File: src/rtl/opti_sos_scheduler.sv
// opti_sos_scheduler: time-multiplexes one shared biquad datapath across NUM_SOS cascaded sections
module opti_sos_scheduler #(
  parameter int NUM_SOS     = 4,
  parameter int DATA_W      = 16,
  parameter int TIMEOUT_CYC = 15
) (
  input  logic              clk,
  input  logic              rst_n,
  input  logic              i_start,
  input  logic              i_stop,
  input  logic              i_sample_valid,
  input  logic [DATA_W-1:0] i_sample_data,
  output logic              o_sample_ready,
  output logic              o_sec_issue,
  output logic              o_sec_clr,
  output logic [2:0]        o_sec_idx,
  output logic [DATA_W-1:0] o_sec_x,
  input  logic              i_sec_result_valid,
  input  logic [DATA_W-1:0] i_sec_result,
  output logic              o_y_valid,
  output logic [DATA_W-1:0] o_y_data,
  output logic              o_busy,
  output logic              o_err
);
  localparam int CW = $clog2(TIMEOUT_CYC + 1);
  typedef enum logic [2:0] {IDLE, CLEAR, WAIT_SAMPLE, ISSUE, WAIT_RESULT} state_t;
  state_t          r_state;
  logic [2:0]      r_k;
  logic [CW-1:0]   r_cnt;
  logic            r_stop;
  logic            w_last, w_stop, w_spur, w_drop;
  assign w_last = r_k == 3'(NUM_SOS - 1);
  assign w_stop = r_stop | i_stop;
  assign w_spur = i_sec_result_valid && r_state != WAIT_RESULT;
  assign w_drop = i_sample_valid && !o_sample_ready && r_state != IDLE;
  // o_sec_x doubles as the operand register carried from section to section
  always_ff @(posedge clk or negedge rst_n) begin
    if (!rst_n) begin
      r_state        <= IDLE;
      r_k            <= '0;
      r_cnt          <= '0;
      r_stop         <= 1'b0;
      o_sample_ready <= 1'b0;
      o_sec_issue    <= 1'b0;
      o_sec_clr      <= 1'b0;
      o_sec_idx      <= '0;
      o_sec_x        <= '0;
      o_y_valid      <= 1'b0;
      o_y_data       <= '0;
      o_busy         <= 1'b0;
      o_err          <= 1'b0;
    end else begin
      o_sec_issue <= 1'b0;
      o_sec_clr   <= 1'b0;
      o_y_valid   <= 1'b0;
      o_err       <= o_err | w_spur | w_drop;
      if (r_state != IDLE && i_stop) r_stop <= 1'b1;
      case (r_state)
        IDLE: if (i_start) begin
          o_err     <= w_spur;
          r_k       <= '0;
          o_sec_clr <= 1'b1;
          o_sec_idx <= '0;
          o_busy    <= 1'b1;
          r_state   <= CLEAR;
        end
        CLEAR: if (w_last) begin
          r_k            <= '0;
          o_busy         <= 1'b0;
          o_sample_ready <= 1'b1;
          r_state        <= WAIT_SAMPLE;
        end else begin
          r_k       <= r_k + 3'd1;
          o_sec_clr <= 1'b1;
          o_sec_idx <= r_k + 3'd1;
        end
        WAIT_SAMPLE: if (w_stop) begin
          o_sample_ready <= 1'b0;
          r_stop         <= 1'b0;
          r_state        <= IDLE;
        end else if (i_sample_valid) begin
          o_sample_ready <= 1'b0;
          o_busy         <= 1'b1;
          r_k            <= '0;
          o_sec_x        <= i_sample_data;
          o_sec_idx      <= '0;
          o_sec_issue    <= 1'b1;
          r_cnt          <= '0;
          r_state        <= ISSUE;
        end
        ISSUE: begin
          r_cnt   <= r_cnt + 1'b1;
          r_state <= WAIT_RESULT;
        end
        WAIT_RESULT: if (i_sec_result_valid) begin
          if (w_last) begin
            o_y_data       <= i_sec_result;
            o_y_valid      <= 1'b1;
            o_busy         <= 1'b0;
            r_k            <= '0;
            o_sample_ready <= !w_stop;
            r_stop         <= 1'b0;
            r_state        <= w_stop ? IDLE : WAIT_SAMPLE;
          end else begin
            r_k         <= r_k + 3'd1;
            o_sec_idx   <= r_k + 3'd1;
            o_sec_x     <= i_sec_result;
            o_sec_issue <= 1'b1;
            r_cnt       <= '0;
            r_state     <= ISSUE;
          end
        end else if (r_cnt == CW'(TIMEOUT_CYC - 1)) begin
          o_err   <= 1'b1;
          o_busy  <= 1'b0;
          r_k     <= '0;
          r_stop  <= 1'b0;
          r_state <= IDLE;
        end else begin
          r_cnt <= r_cnt + 1'b1;
        end
        default: r_state <= IDLE;
      endcase
    end
  end
endmodule

File: config.mk
export PLATFORM = ihp-sg13g2
export DESIGN_NAME = opti_sos_scheduler
export DESIGN_NICKNAME = d
export VERILOG_FILES = /design/src/rtl/opti_sos_scheduler.sv
export SDC_FILE = /design/constraint.sdc
export NUM_CORES = 1
export LEC_CHECK = 0
export BUFFER_PORTS_ARGS = -buffer_cell sg13g2_buf_2
export CAP_MARGIN = 20
export CORE_MARGIN = 35
export CORE_UTILIZATION = 49
export CTS_BUF_LIST = sg13g2_buf_4 sg13g2_buf_8
export DETAILED_ROUTE_END_ITERATION = 12
export PLACE_DENSITY = 0.8
export REMOVE_ABC_BUFFERS = 1
export SETUP_SLACK_MARGIN = 0.05
export SLEW_MARGIN = 0
export SYNTH_ARGS = -nofsm -noshare
export SYNTH_HDL_FRONTEND = slang
export SYNTH_SLANG_ARGS = --single-unit
File: constraint.sdc
create_clock -name clk -period 1.1 [get_ports clk]
set_input_delay 0.22 -clock clk [delete_from_list [all_inputs] [get_ports clk]]
set_output_delay 0.22 -clock clk [all_outputs]
set_load 0.005 [all_outputs]
; After elaboration in Yosys (flattened, before gate mapping)
; Index checks and enable logic that the tools add are counted.
[word_totals]
register_bits = 52
input_bits = 38
output_inout_bits = 41
elab_cells = 117
[classes]
add_sub_neg = 2
eq_ne = 18
muxes = 62
bitwise_logic = 3
reduce_logical = 19
[op_table]
columns = operator, n
row1 = $mux 16, 4
row2 = $mux 3, 13
row3 = $pmux 16 s2, 1
row4 = $mux 1, 27
row5 = $reduce_and 5->1, 5
row6 = $pmux 3 s4, 2
row7 = $mux 4, 5
row8 = $ne 3x3->1 const B, 5
row9 = $pmux 3 s5, 1
row10 = $ne 2x2->1 const B, 7
row11 = $pmux 4 s3, 1
row12 = $eq 3x2->1 const B, 3
row13 = $reduce_bool 3->1, 3
row14 = $pmux 1 s2, 4
row15 = $add 4x1->4 const B, 1
row16 = $eq 4x4->1 const B, 1
row17 = $logic_and 1x1->1, 4
row18 = $mux 2, 2
row19 = $pmux 1 s4, 1
row20 = $reduce_and 4->1, 1
row21 = $reduce_bool 4->1, 1
row22 = $add 3x1->3 const B, 1
row23 = $eq 3x1->1 const B, 1
row24 = $eq 3x3->1 const B, 1
row25 = other kinds (6), 9

; Logic depth before layout (Yosys ltp)
; Gate-level depths: netlist (run 1).
[depth]
word_depth = 7
ltp_mapped = 8

; Least setup slack after synthesis (run 1)
; No wires, ideal clock.
[synth_path]
path_type = register to register
start = reg r_state[0]
end = reg o_sec_x[0]
setup_ns = 0.122
arrival_ns = 0.968
required_time_ns = 0.978
slack_ns = 0.010
path_stages_with_launch = 8
path_buffers = 2
path_cell_list = dfrbpq_1 -> nand2b_2 -> nor2_2 -> nand2_2 -> o21ai_1 -> buf_8 -> buf_8 -> mux2_1
[synth_via]
elab_chain_cells = 3
[synth_rtl]
columns = item, line_no
row1 = from (decl), 27  ; state_t r_state;
row2 = from (signal assigned), 103  ; r_state <= w_stop ? IDLE : WAIT_SAMPLE;
row3 = $eq 3x3->1 / $eq 3x2->1 (equally long branches), 58  ; case (r_state)
row4 = $ne 2x2->1 (no line) / $reduce_bool 2->1 (equally long branches), --
row5 = $reduce_and 5->1 (no line), --
row6 = to (signal assigned), 85  ; o_sec_x <= i_sample_data;
row7 = to (signal assigned), 107  ; o_sec_x <= i_sec_result;
row8 = to (decl), 17  ; output logic [DATA_W-1:0] o_sec_x,
; Several ways; a longest one is shown, not always the timed one.
; A chain may end at the register's enable or synchronous reset.

; Worst setup path after layout (run 1)
[layout_path]
start = reg r_state[0]
end = reg o_sec_x[2]
; Same word-level chain as after synthesis.

==> results of run 1 <==
[sequential cells by signal, indices dropped and copies added, names as in the netlist]
register / flops
r_stop: 1
r_k: 3
r_cnt: 4
r_state: 3
o_sec_x: 16
o_sec_idx: 3
o_busy: 1
o_y_data: 16
o_sec_clr: 1
o_y_valid: 1
o_err: 1
o_sec_issue: 1
o_sample_ready: 1
[power groups by stage]
stage	Sequential (µW)	Clock, µW	Combinational, µW
4_1_cts	3390	727	1570
5_1_grt	3440	791	1860
2_1_floorplan	3450	0	710
3_5_place_dp	3420	0	1530
6_report	3410	710	1700
3_3_place_gp	3420	0	1480
[layer usage]
metal | vias to the layer above | share of wire [%]
Metal1 | 1099 | -
Metal2 | 1012 | 52
Metal3 | 67 | 44
Metal4 | 0 | 3.8
Metal5 | - | 0
[through the flow]
step | total power, µW | utilization [%] | instances | setup TNS (ns)
2_1_floorplan | 4160 | - | 207 | -8.81
6_report | 5810 | 68.8 | 361 | -0.0170
5_1_grt | 6090 | 68.8 | 361 | -1.12
3_3_place_gp | 4900 | 63.7 | 334 | -0.0481
4_1_cts | 5690 | 67.1 | 356 | 0
3_5_place_dp | 4950 | 63.7 | 334 | -0.144
[repair_timing]
action / in CTS / in global routing
gates resized for setup: 11 / 17
cloned: 0 / 0
setup buffers: 9 / 6
setup endpoints to repair: 45 / 46
pin swaps: 7 / 9
hold endpoints to repair: 0 / 0
[worst max-delay path by stage]
stage | startpoint | slack (ns) | to
after floorplan | r_state[0] | -0.45 | o_sec_x[0]
after global placement | r_state[0] | -0.02 | o_sec_idx[0]
after detailed placement | r_state[0] | -0.02 | o_sec_idx[1]
after CTS | r_state[0] | 0.006 | r_cnt[0]
after global routing | r_state[0] | -0.07 | r_cnt[0]
final | r_state[0] | -0.009 | o_sec_x[2]
[cell families (layout without fill, tap and decap cells)]
kind of cell	Yosys count	in the layout	synth area share, %
AND/OR/NAND/NOR	62	62	12.5
flip-flops	52	52	55.5
XOR/XNOR	3	3	0.949
AO/OA/AOI/OAI	35	35	7.71
buffers and inverters	15	160	3.95
multiplexers	49	49	19.4
[cells in the mapped netlist, types with 3 or more instances]
| cell type | number | area (µm²) |
|---|---|---|
| a21o_1 | 5 | 63.5 |
| a21oi_1 | 13 | 118 |
| buf_8 | 4 | 94.3 |
| dfrbpq_1 | 52 | 2550 |
| inv_1 | 6 | 32.7 |
| mux2_1 | 49 | 889 |
| nand2_1 | 13 | 94.3 |
| nand2b_1 | 4 | 36.3 |
| nand3_1 | 5 | 45.4 |
| nand3b_1 | 4 | 50.8 |
| nor2_1 | 13 | 94.3 |
| nor2_2 | 4 | 43.5 |
| nor3_1 | 4 | 36.3 |
| o21ai_1 | 13 | 118 |
| or2_1 | 3 | 27.2 |
[final cells by class]
type	instances	area (µm²)	area share, %
inverters	6	34.5	0.572
flip-flops and latches	52	2550	42.4
repair buffers	141	1400	23.2
clock buffers	9	131	2.17
clock inverters	4	21.8	0.361
multi-input cells	149	1890	31.4
[worst reg2reg max path: stages, from the launching register on]
cell	delay, ns
dfrbpq_1	0.19
nand2b_2	0.11
buf_2	0.09
or2_2	0.16
buf_1	0.16
mux2_1	0.16
mux2_1	0.12
[cells in the final DEF, fill, tap and decap left out, types with 2 or more instances in the layout]
cell,netlist,layout
buf_2,2,89
mux2_1,49,49
dfrbpq_1,52,49
buf_1,1,42
nor2_1,13,13
o21ai_1,13,13
nand2_1,13,12
buf_4,2,11
a21oi_1,13,10
inv_1,6,9
nand3_1,5,5
a21o_1,5,5
buf_8,4,5
nor2_2,4,4
nand3b_1,4,4
nand2b_1,4,4
nor3_1,4,4
a21oi_2,1,4
buf_16,0,3
dfrbpq_2,0,3
nand2b_2,2,2
nand2_2,1,2
and2_1,2,2
nor2b_2,0,2
and4_1,2,2
or2_1,3,2
xor2_1,2,2
a221oi_1,2,2
or4_1,2,2
==> metrics.md, run 1 <==
| Metric | Value |
|---|---|
| Clk sinks | `52` |
| WHS | `between 0.15 and 0.2 ns` |
| Largest net degree at the start of global routing | `9` |
| WL/cell | `31.4 µm` |
| Cell mode on critical path | `mux2_1` |
| I/O Pins | `just under 80` |
| Family with the most delay on the worst path | `multiplexers` |
| Chip width | `167 µm` |
| Final min period | `around 1.1 ns` |
| Worst hold path depth | `2` |
| Part of the Yosys area used for sequential elements | `55.5%` |
| HPWL Detailed | `between 9 and 10 mm` |
| Number of port buffers | `78` |
| Synth warn | `1` |
| RR Startpoint | `r_state[0]` |
| Failing checks | `setup timing` |
| Max cap viols | `0` |
| Routed wl Metal3 | `around 5.0 mm` |
| Share of layout cells above drive strength 1 | `approximately a third` |
| Number of buffers created by CTS | `9` |
| Die height | `167 µm` |
| Maximum net fanout on the critical path | `6` |
| CP max stage delay | `0.19 ns` |
| Gate power share | `about 29%` |
| Metal4 WL post-DR | `approximately 430 µm` |
| Design Area, Final | `roughly 6000 µm²` |
| Yosys cell types | `30` |
| WS Path Type | `reg -> reg` |
| Measured slew at the worst slew-check pin | `0.238 ns` |
| R2r worst-path depth | `6` |
| ANT nets after route | `0` |
| DP Area | `between 5000 and 6000 µm²` |
| Filler cells | `just under 400` |
| Initial DRC Count | `101` |
| HP Start | `i_sec_result[1]` |
| Final setup margin | `-0.00921 ns` |
| Global routing usage on Metal4 | `0%` |
| RSZ-0062 raised after global routing | `yes` |
| Power density over cell area | `965 nW/µm²` |
| H-tree lvl count | `3` |
| Final wirelength | `roughly 11 mm` |
| Sw Pwr | `1420 µW` |
| Worst-path clk slew | `around 0.05 ns` |
| Clk pwr share | `roughly 12%` |
| Hold EP | `o_y_data[1]` |
| Metal2 wire length | `between 5 and 6 mm` |
| Root Buffer | `buf_4` |
| Synth Register Bits | `52` |
| Critical Path RT | `between 1 and 1.5 ns` |
| Nets | `around 400` |
| R2r endpoint | `o_sec_x[2]` |
| Clock tree skew after final layout | `0.00596 ns` |
| Via/cell ratio | `between 6 and 7` |
| CP startpoint kind | `register` |
| Switching share of power | `about a quarter` |
| P_int | `approximately 4400 µW` |
| Hold Fails Final Rpt | `0` |
| Final slew viol count | `0` |
| Max-Slew Margin vs Limit | `90.5%` |
| Area Growth Syn to Fin | `31.3%` |
| ANT cells | `0` |
| Busiest grt layer | `Metal2` |
| CP Depth | `6` |
| Status | `finished, violations left` |
| Global-route track usage on Metal3 | `slightly above 8%` |
| Row count | `24` |
| Worst Path Arrival | `around 1.2 ns` |
| Max-fanout violation count | `0` |
| Initial antenna violation count | `0` |
| Syn avg cell area | `about 21 µm²` |
| GRT Total Usage | `5.08%` |
| Max Clk Rate | `902 MHz` |
| Buf/Inv on CP | `2` |
| Count of final setup violators | `2` |
| Via count | `about 2200` |
| Slowest cell on crit path | `dfrbpq_1` |
| CTS tree | `done` |
| DR pass1 iterations | `4` |
| Crit-path cells | `nand2b_2, buf_2, or2_2, buf_1, mux2_1, mux2_1` |
| Core area | `around 9000 µm²` |
| GPL Wtd Cong | `between 0.5 and 0.6` |
| Metal2 Use GR | `12.4%` |
| Mapped Cells | `216` |
| Synth Cell Area | `around 4600 µm²` |
| Worst slack at placement | `-0.0249 ns` |
| Vias in the first global route | `~2200` |
| GR Overflow Total | `0` |
| Period utilization | `101%` |
| Clock Tree Buf Depth | `2` |
| CP Capture Type | `register` |
| Worst-Skew Late Latency | `~0.23 ns` |
| Seq pwr share | `58.6%` |
| Leakage power | `approximately 0.22 µW` |
| Number of remaining DRC errors | `0` |
| First-pass GRT wire length | `~16 mm` |
| Worst reg2reg setup slack | `-0.009 ns` |
| Area of the die | `between 20000 and 30000 µm²` |
| Worst Hold Class | `in -> reg` |
| Cts hold-fix bufs | `0` |
| Worst vdd ir | `a little under 10 mV` |
| Initial Utilization | `about 52%` |
| Ys flop type | `dfrbpq_1` |
| Tap Count | `0` |
Power figures use the tool's default switching activity.
==> inputs of run 2 (changes only) <==
Settings changed: CORE_UTILIZATION 49 to 45, PLACE_DENSITY 0.8 to 0.74.
==> metrics.md, run 2 (synthesis gave the netlist of run 1 again) <==
| Metric | Value |
|---|---|
| Number of remaining DRC errors | `0 (unchanged)` |
| Filler cells | `468 (+21%)` |
| Row count | `25 (+4.2%)` |
| Power density over cell area | `980 nW/µm² (+1.6%)` |
| Crit-path cells | `nand2b_2, nor2_2, nand2_2, o21ai_1, buf_4, mux2_1` |
| R2r worst-path depth | `6 (unchanged)` |
| Final slew viol count | `0 (unchanged)` |
| Period utilization | `96.2% (-4.6 points)` |
| Hold Fails Final Rpt | `0 (unchanged)` |
| Worst-path clk slew | `0.05 ns (about the same)` |
| I/O Pins | `79 (unchanged)` |
| Chip width | `171 µm (+2.5%)` |
| Area Growth Syn to Fin | `28.6%` |
| HPWL Detailed | `8.75 mm (-3.1%)` |
| Measured slew at the worst slew-check pin | `0.238 ns (-0.000354 ns)` |
| Worst hold path depth | `2 (unchanged)` |
| Final wirelength | `10.7 mm (-5.3%)` |
| WHS | `0.187 ns (-0.00472 ns)` |
| Commonest non-fill, non-tap cell in the layout | `buf_2` |
| Worst Hold Class | `in -> reg` |
| Max-Slew Margin vs Limit | `90.5% (about the same)` |
| CP Depth | `6 (unchanged)` |
| Clock tree skew after final layout | `0.00400 ns (-0.00195 ns)` |
| Worst vdd ir | `8.88 mV (-9.1%)` |
| Initial DRC Count | `57 (-44%)` |
| Maximum net fanout on the critical path | `8 (+2)` |
| Design Area, Final | `5900 µm² (-2.0%)` |
| ANT cells | `0 (unchanged)` |
| Max Clk Rate | `945 MHz (+4.8%)` |
| CTS tree | `done` |
| Slowest cell on crit path | `dfrbpq_2` |
| Post-Route Setup TNS | `0 ns (+0.0170 ns)` |
| Root Buffer | `buf_4` |
| Number of buffers created by CTS | `9 (unchanged)` |
| Tot Pwr | `5780 µW (-0.49%)` |
| Leakage power | `0.269 µW (+23%)` |
| Final min period | `1.06 ns (-0.0505 ns)` |
| Reg area | `2550 µm² (unchanged)` |
| DR pass1 iterations | `4 (unchanged)` |
| Via/cell ratio | `5.83 (-3.3%)` |
| RSZ-0062 raised after global routing | `yes` |
| WL/cell | `30.3 µm (-3.4%)` |
| Status | `completed` |
| Buf/Inv on CP | `1 (-1)` |
| Most frequent cells in the layout | `buf_2, mux2_1, dfrbpq_1, buf_1, buf_4` |
| DP Area | `5540 µm² (-0.49%)` |
| Die height | `171 µm (+2.5%)` |
| Multi-input logic area | `1930 µm² (+1.9%)` |
| Count of final setup violators | `0 (-2)` |
| Worst Path Arrival | `1.17 ns (-0.05 ns)` |
| Largest regs | `o_sec_x (16), o_y_data (16), r_cnt (4)` |
| Largest net degree at the start of global routing | `9 (unchanged)` |
| Core area | `9530 µm² (+8.8%)` |
| WS Path Type | `reg -> reg` |
| GR Overflow Total | `0 (unchanged)` |
| First-pass GRT wire length | `15.5 mm (-1.6%)` |
| Nets | `390 (-1.8%)` |
| Share of layout cells above drive strength 1 | `37.6% (+2.4 points)` |
| GRT Total Usage | `4.84% (-0.23 points)` |
| CP max stage delay | `0.19 ns (about the same)` |
| Worst-Skew Late Latency | `0.23 ns (about the same)` |
| ANT nets after route | `0 (unchanged)` |
| H-tree lvl count | `3 (unchanged)` |
| Via count | `2065 (-5.2%)` |
| Initial Utilization | `48.2% (-4.3 points)` |
| Critical Path RT | `1.21 ns (about the same)` |
| Family with the most delay on the worst path | `simple AND/OR/NAND/NOR gates` |
| Clock Tree Buf Depth | `2 (unchanged)` |
| Initial antenna violation count | `0 (unchanged)` |
| Vias in the first global route | `2232 (+2.5%)` |
| Clk sinks | `52 (unchanged)` |
| CP startpoint kind | `register` |
| Max cap viols | `0 (unchanged)` |
| Area of the die | `29200 µm² (+5.1%)` |
| CP Capture Type | `register` |
| Max-fanout violation count | `0 (unchanged)` |
| Tap Count | `0 (unchanged)` |
| Cts hold-fix bufs | `0 (unchanged)` |
| GPL Wtd Cong | `0.576 (-1.2%)` |
| Number of port buffers | `78 (unchanged)` |
==> run 2: report_power, final <==
group | switching [µW] | internal (µW)
clock | 401 | 313
sequential | 157 | 3230
combinational | 831 | 856
total | 1390 | 4390
==> run 2: repair_timing <==
item                       4_1_cts  5_1_grt
pin swaps                        5       15
setup endpoints to repair       36       46
resized for setup                5       25
setup buffers                    6        6
==> run 2: cell type report <==
class / count / share of cell area, %
flip-flops and latches: 52 / 43.2
multi-input cells: 149 / 32.6
repair buffers: 134 / 21.0
clock buffers: 9 / 2.21
inverters: 6 / 0.584
clock inverters: 4 / 0.369
==> run 2: path summary, 6_finish.rpt <==
check | startpoint | endpoint | slack [ns]
max in group asynchronous | rst_n | o_sec_x[10] | 0.50
worst max register to register | r_state[0] | o_sec_x[1] | 0.04
worst max-delay path | r_state[0] | o_sec_x[1] | 0.04
min in group asynchronous | rst_n | o_sec_idx[0] | 0.21
worst min-delay path | i_sec_result[3] | o_y_data[3] | 0.19
worst min register to register | o_busy | o_busy | 0.32
==> run 2: worst register-to-register path: stages, from the launching register on <==
cell	delay (ns)
dfrbpq_2	0.19
nand2b_2	0.11
nor2_2	0.07
nand2_2	0.06
o21ai_1	0.15
buf_4	0.18
mux2_1	0.18
==> run 2: metrics by stage <==
step,utilization (%),instances,worst slack (ns)
4_1_cts,60.5,349,0.0157
3_5_place_dp,58.2,330,-0.0320
6_report,62.0,354,0.0413
3_3_place_gp,58.2,330,-0.0269
2_1_floorplan,-,207,-0.450
5_1_grt,62.0,354,-0.0574
==> run 2: metal layers <==
layer	wire length (µm)	up-vias	share of wire [%]	track usage (%)
Metal3	5500	29	51	8.94
Metal1	-	1082	-	-
Metal2	5130	954	48	10.6
Metal5	0	-	0	0
Metal4	93	0	0.87	0
